<file path="config.mk">
export PLATFORM = asap7
export DESIGN_NAME = id_ex_stage
export DESIGN_NICKNAME = d
export VERILOG_FILES = /design/src/rtl/id_ex_stage.sv
export SDC_FILE = /design/constraint.sdc
export NUM_CORES = 1
export LEC_CHECK = 0
export BUFFER_PORTS_ARGS = -buffer_cell BUFx2_ASAP7_75t_R
export CORE_ASPECT_RATIO = 1.4
export CORE_MARGIN = 2
export CORE_UTILIZATION = 47
export CORNER = TC
export DETAILED_ROUTE_END_ITERATION = 8
export GPL_TIMING_DRIVEN = 0
export PLACE_DENSITY = 0.81
export SLEW_MARGIN = 40
export SYNTH_ARGS = -nofsm -noshare
export SYNTH_HDL_FRONTEND = slang
export SYNTH_SLANG_ARGS = --single-unit
</file>
<file path="constraint.sdc">
# times in ps, capacitances in fF
create_clock -name CLK -period 320 [get_ports CLK]
set_input_delay 64 -clock CLK [delete_from_list [all_inputs] [get_ports CLK]]
set_output_delay 64 -clock CLK [all_outputs]
set_load 5 [all_outputs]
</file>
<file path="src/rtl/id_ex_stage.sv">
// -----------------------------------------------------------------------------
// id_ex_stage
//   ID->EX pipeline register. Each cycle it captures the register-file read
//   data, the instruction fields and the opaque control bundle. Source operands
//   are forwarded from MEM/WB ahead of the register-file values. A load in EX
//   whose destination is read by the instruction in ID is a load-use hazard:
//   ID is stalled and a bubble goes into EX. A taken branch/jump (flush)
//   squashes the instruction in ID.
//
// Parameters
//   CTRL_W  width of the control bundle carried ID->EX
//   REG_AW  register address width (r0 reads as zero and is never forwarded)
//
// Ports
//   CLK, Reset                  clock; synchronous active-high reset
//   id_valid                    ID holds a real instruction
//   id_rs, id_rt, id_wAddr      source / destination register addresses
//   id_readData1/2              register-file data for rs / rt
//   id_imm, id_ctrl             immediate and decoded control bundle
//   id_regWrite, id_isLoad      instruction writes id_wAddr / is a load
//   flush                       squash the instruction in ID
//   mem_regWrite/wAddr/wData    MEM-stage writer (ALU result only)
//   wb_regWrite/wAddr/wData     WB-stage writer
//   stall_id                    combinational; hold PC and IF/ID this cycle
//   ex_*                        registered EX-stage fields and forwarded operands
//   stat_bubbles                hazard bubble count (only with ID_EX_STATS_EN)
//
// Build option
//   ID_EX_STATS_EN  adds stat_bubbles: saturating count of hazard bubbles
//                   (flush bubbles not counted), cleared by Reset.
// -----------------------------------------------------------------------------
module id_ex_stage #(
    parameter int CTRL_W = 12,
    parameter int REG_AW = 5
) (
    input  logic              CLK,
    input  logic              Reset,
    input  logic              id_valid,
    input  logic [REG_AW-1:0] id_rs,
    input  logic [REG_AW-1:0] id_rt,
    input  logic [REG_AW-1:0] id_wAddr,
    input  logic [31:0]       id_readData1,
    input  logic [31:0]       id_readData2,
    input  logic [31:0]       id_imm,
    input  logic [CTRL_W-1:0] id_ctrl,
    input  logic              id_regWrite,
    input  logic              id_isLoad,
    input  logic              flush,
    input  logic              mem_regWrite,
    input  logic [REG_AW-1:0] mem_wAddr,
    input  logic [31:0]       mem_wData,
    input  logic              wb_regWrite,
    input  logic [REG_AW-1:0] wb_wAddr,
    input  logic [31:0]       wb_wData,
    output logic              stall_id,
    output logic              ex_valid,
    output logic [REG_AW-1:0] ex_rs,
    output logic [REG_AW-1:0] ex_rt,
    output logic [REG_AW-1:0] ex_wAddr,
    output logic [31:0]       ex_opA,
    output logic [31:0]       ex_opB,
    output logic [31:0]       ex_imm,
    output logic [CTRL_W-1:0] ex_ctrl,
    output logic              ex_regWrite,
    output logic              ex_isLoad
`ifdef ID_EX_STATS_EN
    ,
    output logic [15:0]       stat_bubbles
`endif
);

    typedef enum logic {
        CAP_NORMAL,
        CAP_BUBBLE
    } capMode_t;

    logic        haz;
    capMode_t    capMode;
    logic [31:0] fwdA;
    logic [31:0] fwdB;

    // Operand select: r0 is always zero, then MEM, then WB, then register file.
    function automatic logic [31:0] fwdSel(
        input logic [REG_AW-1:0] rAddr,
        input logic [31:0]       rfData,
        input logic              memWe,
        input logic [REG_AW-1:0] memAddr,
        input logic [31:0]       memData,
        input logic              wbWe,
        input logic [REG_AW-1:0] wbAddr,
        input logic [31:0]       wbData
    );
        if (rAddr == '0)
            return '0;
        else if (memWe && (memAddr == rAddr))
            return memData;
        else if (wbWe && (wbAddr == rAddr))
            return wbData;
        else
            return rfData;
    endfunction

    // ex_isLoad is already gated by ex_valid, so a bubble can never create a
    // hazard; back-to-back load-use stalls are therefore at most 1 cycle each.
    always_comb begin
        haz = ex_valid && ex_isLoad && (ex_wAddr != '0) && id_valid &&
              ((ex_wAddr == id_rs) || (ex_wAddr == id_rt));
    end

    assign stall_id = haz && !flush && !Reset;

    always_comb begin
        capMode = CAP_NORMAL;
        if (flush || haz)
            capMode = CAP_BUBBLE;
    end

    always_comb begin
        fwdA = fwdSel(id_rs, id_readData1, mem_regWrite, mem_wAddr, mem_wData,
                      wb_regWrite, wb_wAddr, wb_wData);
        fwdB = fwdSel(id_rt, id_readData2, mem_regWrite, mem_wAddr, mem_wData,
                      wb_regWrite, wb_wAddr, wb_wData);
    end

    always_ff @(posedge CLK) begin
        if (Reset) begin
            ex_valid    <= 1'b0;
            ex_rs       <= '0;
            ex_rt       <= '0;
            ex_wAddr    <= '0;
            ex_opA      <= '0;
            ex_opB      <= '0;
            ex_imm      <= '0;
            ex_ctrl     <= '0;
            ex_regWrite <= 1'b0;
            ex_isLoad   <= 1'b0;
        end else begin
            case (capMode)
                CAP_BUBBLE: begin
                    ex_valid    <= 1'b0;
                    ex_rs       <= '0;
                    ex_rt       <= '0;
                    ex_wAddr    <= '0;
                    ex_opA      <= '0;
                    ex_opB      <= '0;
                    ex_imm      <= '0;
                    ex_ctrl     <= '0;
                    ex_regWrite <= 1'b0;
                    ex_isLoad   <= 1'b0;
                end
                default: begin
                    ex_valid    <= id_valid;
                    ex_rs       <= id_rs;
                    ex_rt       <= id_rt;
                    ex_wAddr    <= id_wAddr;
                    ex_opA      <= fwdA;
                    ex_opB      <= fwdB;
                    ex_imm      <= id_imm;
                    ex_ctrl     <= id_valid ? id_ctrl : '0;
                    ex_regWrite <= id_valid && id_regWrite;
                    ex_isLoad   <= id_valid && id_isLoad;
                end
            endcase
        end
    end

`ifdef ID_EX_STATS_EN
    logic [15:0] bubbleCnt;

    always_ff @(posedge CLK) begin
        if (Reset)
            bubbleCnt <= '0;
        else if (haz && !flush && (bubbleCnt != '1))
            bubbleCnt <= bubbleCnt + 16'd1;
    end

    assign stat_bubbles = bubbleCnt;
`endif

endmodule
</file>
==> report_table.html <==
<table>
<tr><th>Metric</th><th>Value</th></tr>
<tr><th colspan="2">CTS</th></tr>
<tr><td>Clock root buffer master</td><td>BUFx4</td></tr>
<tr><td>Clock tree from TritonCTS</td><td>done</td></tr>
<tr><td>Clock transition at the register clock pins on the worst setup and hold paths after CTS</td><td>15 ps</td></tr>
<tr><td>Clock latency on the worst-skew pair</td><td>84 ps</td></tr>
<tr><td>Number of buffers inserted during clock tree synthesis</td><td>17</td></tr>
<tr><td>Number of H-tree levels</td><td>4</td></tr>
<tr><td>Deepest clock path buffer count</td><td>2</td></tr>
<tr><td>Sinks on Clock Net</td><td>126</td></tr>
<tr><th colspan="2">Logic synthesis</th></tr>
<tr><td>Most used flip-flop cell after synthesis</td><td>DFFHQNx1</td></tr>
<tr><td>Compound-gate portion of the synthesized area</td><td>0.1899</td></tr>
<tr><td>Sequential area share after synthesis</td><td>0.4452</td></tr>
<tr><td>Share of synthesized registers carrying an async set or reset</td><td>0</td></tr>
<tr><td>Number of distinct standard cells referenced by the synthesized netlist</td><td>29</td></tr>
<tr><td>Mapped Area</td><td>approximately 83 um^2</td></tr>
<tr><td>Mapped Nets</td><td>842</td></tr>
<tr><td>Area fraction in and, or, nand and nor cells after synthesis</td><td>0.1896</td></tr>
<tr><td>Number of synthesis warnings</td><td>1</td></tr>
<tr><td>Adder and majority cell fraction of the synthesized area</td><td>0</td></tr>
<tr><td>Register bit total from synthesis</td><td>126</td></tr>
<tr><td>Syn_area_per_cell</td><td>around 0.13 um^2</td></tr>
<tr><td>Post-Synthesis Cells</td><td>637</td></tr>
<tr><td>Combinational family with the most area after synthesis</td><td>compound AO/OA/AOI/OAI gates</td></tr>
<tr><td>Xor and xnor area share after synthesis</td><td>0.05654</td></tr>
<tr><th colspan="2">Timing</th></tr>
<tr><td>Slack of the critical path</td><td>-75.03 ps</td></tr>
<tr><td>Clock period minus worst slack</td><td>395.0 ps</td></tr>
<tr><td>Setup_tns</td><td>-207.2 ps</td></tr>
<tr><td>Setup Viol. Count Final</td><td>56</td></tr>
<tr><td>Transition at the pin with the smallest max-transition slack</td><td>61.22 ps</td></tr>
<tr><td>Fin. Hold Viols</td><td>0</td></tr>
<tr><td>Worst slew margin relative to its limit</td><td>0.8087</td></tr>
<tr><td>Crit share post-route</td><td>1.234</td></tr>
<tr><td>Top achievable clock speed</td><td>2531 MHz</td></tr>
<tr><td>Unrepaired setup endpoints after global routing</td><td>true</td></tr>
<tr><td>Worst clock skew on the final layout</td><td>between 5 and 6 ps</td></tr>
<tr><td>Max Transition Viols Final</td><td>0</td></tr>
<tr><th colspan="2">GRT</th></tr>
<tr><td>Remaining global-route overflow</td><td>0</td></tr>
<tr><td>Wire length of the first global-routing pass</td><td>4104 um</td></tr>
<tr><td>Vias in the first global route</td><td>around 7300</td></tr>
<tr><td>Overall routing resource usage</td><td>0.1122</td></tr>
<tr><td>Maximum number of pins on one net before global-route repair</td><td>17</td></tr>
<tr><th colspan="2">Setup path</th></tr>
<tr><td>Critical Path Fanout Max</td><td>4</td></tr>
<tr><td>Endpoint type of the worst setup path</td><td>output port</td></tr>
<tr><td>Cell family with the largest share of critical-path delay</td><td>simple AND/OR/NAND/NOR gates</td></tr>
<tr><td>Type of the worst setup path</td><td>register to output port</td></tr>
<tr><td>Slowest stage delay, CP</td><td>slightly below 70 ps</td></tr>
<tr><td>Crit path cell chain</td><td>XNOR2x2 &gt; OR5x1 &gt; AO21x2 &gt; OR3x1 &gt; INVx2 &gt; BUFx6f</td></tr>
<tr><td>Required @ worst endpoint</td><td>between 200 and 300 ps</td></tr>
<tr><td>Crit path arrival time</td><td>331 ps</td></tr>
<tr><td>Crit path max-delay cell type</td><td>DFFHQNx1</td></tr>
<tr><td>Type of origin of the critical path</td><td>register</td></tr>
<tr><td>CP bufs+invs</td><td>2</td></tr>
<tr><th colspan="2">Drt</th></tr>
<tr><td>Iter 0 DRT Violations</td><td>231</td></tr>
<tr><td>Detailed-routing iteration count for the pre-antenna-repair pass</td><td>4</td></tr>
<tr><td>Detailed-route via count</td><td>between 7000 and 8000</td></tr>
<tr><td>Vias per Instance</td><td>6.439</td></tr>
<tr><td>Average wire length per cell after detail routing</td><td>2.455 um</td></tr>
<tr><td>Wire length after detailed routing</td><td>2863 um</td></tr>
<tr><td>Residual DRC</td><td>0</td></tr>
<tr><td>Residual antenna-violating net count after detailed routing</td><td>0</td></tr>
<tr><th colspan="2">Power and ir drop</th></tr>
<tr><td>Leakage power figure</td><td>0.1135 uW</td></tr>
<tr><td>Worst ir drop on vdd</td><td>7383 uV</td></tr>
<tr><td>Power per Cell Area</td><td>10650 mW/mm^2</td></tr>
<tr><th colspan="2">Final layout</th></tr>
<tr><td>Count of nets after finishing</td><td>1244</td></tr>
<tr><td>Area of all placed cells without fillers</td><td>120.2 um^2</td></tr>
<tr><td>Post-Layout Cell Count</td><td>about 1200</td></tr>
<tr><td>Fraction of final layout cells with drive strength greater than 1</td><td>0.5960</td></tr>
<tr><td>Diodes inserted</td><td>0</td></tr>
<tr><td>Post-synthesis to final-layout area growth</td><td>45.71%</td></tr>
<tr><th colspan="2">Die</th></tr>
<tr><td>Core outline area</td><td>roughly 170 um^2</td></tr>
<tr><td>Count of boundary I/O pins</td><td>~330</td></tr>
<tr><td>Die Footprint</td><td>299.1 um^2</td></tr>
<tr><td>Die boundary width</td><td>~15 um</td></tr>
<tr><td>Standard-cell row count</td><td>57</td></tr>
<tr><td>DIE HEIGHT</td><td>19.68 um</td></tr>
<tr><td>Starting density of the core</td><td>0.4820</td></tr>
<tr><th colspan="2">Placement</th></tr>
<tr><td>Weighted congestion reported at the end of routability-driven placement</td><td>0.5937</td></tr>
<tr><td>Cell total after placement</td><td>between 1000 and 1500</td></tr>
<tr><td>Post-detail-place hpwl</td><td>2312 um</td></tr>
<tr><td>Placed cell area</td><td>109.9 um^2</td></tr>
<tr><td>Number of port buffers</td><td>330</td></tr>
<tr><th colspan="2">Run status</th></tr>
<tr><td>Violated checks</td><td>negative setup slack</td></tr>
<tr><td>Outcome</td><td>finished with violations</td></tr>
<tr><th colspan="2">Min path</th></tr>
<tr><td>Worst hold path type</td><td>input port to register</td></tr>
<tr><th colspan="2">Job</th></tr>
<tr><td>Number of violations of the max-capacitance limit</td><td>0</td></tr>
</table>
[layout by cell type (no fill, tap or decap), drive strengths merged]
| cell | netlist | routed |
|---|---|---|
| AND3 | 91 | 91 |
| OR4 | 2 | 2 |
| XOR2 | 6 | 6 |
| OA211 | 65 | 65 |
| AND2 | 39 | 39 |
| AND5 | 1 | 1 |
| OR2 | 25 | 25 |
| OR3 | 2 | 2 |
| CKINVDC | 0 | 2 |
| XNOR2 | 23 | 23 |
| AO21 | 26 | 26 |
| NAND3 | 2 | 2 |
| INV | 130 | 139 |
| AOI21 | 1 | 1 |
| OR5 | 4 | 4 |
| NOR2 | 1 | 1 |
| AO221 | 39 | 39 |
| NAND2 | 1 | 1 |
| BUF | 49 | 453 |
| AND4 | 3 | 3 |
| DFFHQN | 126 | 126 |
| NOR3 | 1 | 1 |
[power by group]
group | internal (uW) | leakage (uW) | switching (uW)
clock | 344 | 0.00877 | 217
combinational | 117 | 0.0765 | 108
sequential | 488 | 0.0282 | 6.38
[cells by family after synthesis]
logic type,count (synthesis)
AO/OA/AOI/OAI,131
XOR/XNOR,29
buffers and inverters,179
flip-flops,126
AND/OR/NAND/NOR,172
[sequential cells by signal, indices dropped and copies added (netlist names)]
name and cells:
ex_ctrl 12, ex_imm 32, ex_isLoad 1, ex_opA 32
ex_opB 32, ex_regWrite 1, ex_rs 5, ex_rt 5
ex_valid 1, ex_wAddr 5
[synth_stat cells, types with 6 or more instances]
master	n	share of area
BUFx2	34	0.030
AND3x1	88	0.093
OA211x2	65	0.092
AO21x1	25	0.027
AND2x2	39	0.041
DFFHQNx1	126	0.45
XOR2x2	6	0.012
OR2x2	25	0.027
BUFx3	9	0.0095
AO221x1	39	0.069
XNOR2x2	22	0.043
INVx1	130	0.069
[layout make-up]
type,instances,area (um^2)
well taps,114,3.324
multi-input cells,332,35.98
fillers,852,50.96
inverters,130,5.701
clock buffers,21,4.884
plain buffers,48,4.024
clock inverters,11,1.473
flip-flops and latches,126,36.74
repair buffers,384,28.11
[path summary, 6_finish.rpt]
kind / depth (start not counted) / slack, ps / to / from
worst max-delay path: 6 / -75 / stall_id / ex_wAddr[3]
worst min-delay path: 2 / 8 / ex_rs[3] / id_rs[3]
worst max register to register: 7 / -5 / ex_opB[5] / ex_wAddr[3]
worst min register to register: 4 / 143 / ex_wAddr[4] / ex_isLoad
[timing repair]
action | in CTS | in global routing
resized for setup | 3 | 0
pin swaps | 5 | 5
gates cloned | 0 | 0
setup buffers | 2 | 1
hold endpoints to repair | 51 | 0
endpoints found under the setup margin | 1 | 61
hold buffers | 51 | 0
[layer usage]
| metal | up-vias | global-route usage | routed length (um) |
|---|---|---|---|
| M1 | 2941 | - | - |
| M2 | 3677 | 0.1810 | 798 |
| M3 | 681 | 0.2125 | 1232 |
| M4 | 201 | 0.08817 | 506 |
| M5 | 6 | 0.07479 | 319 |
| M6 | 2 | 0 | 0 |
| M7 | - | 0.001894 | 5 |
[per-stage QoR]
stage,worst slack [ps],total power (uW),util,hold WS (ps)
after floorplan,2.558,637.0,-,65.85
after global placement,-50.89,720.0,0.6421,82.73
after detailed placement,-52.06,721.9,0.6421,83.07
after CTS,-73.94,1282,0.7018,4.365
after global routing,-83.17,1306,0.7024,3.037
final,-75.03,1280,0.7024,7.829
Power figures use the tool's default switching activity.
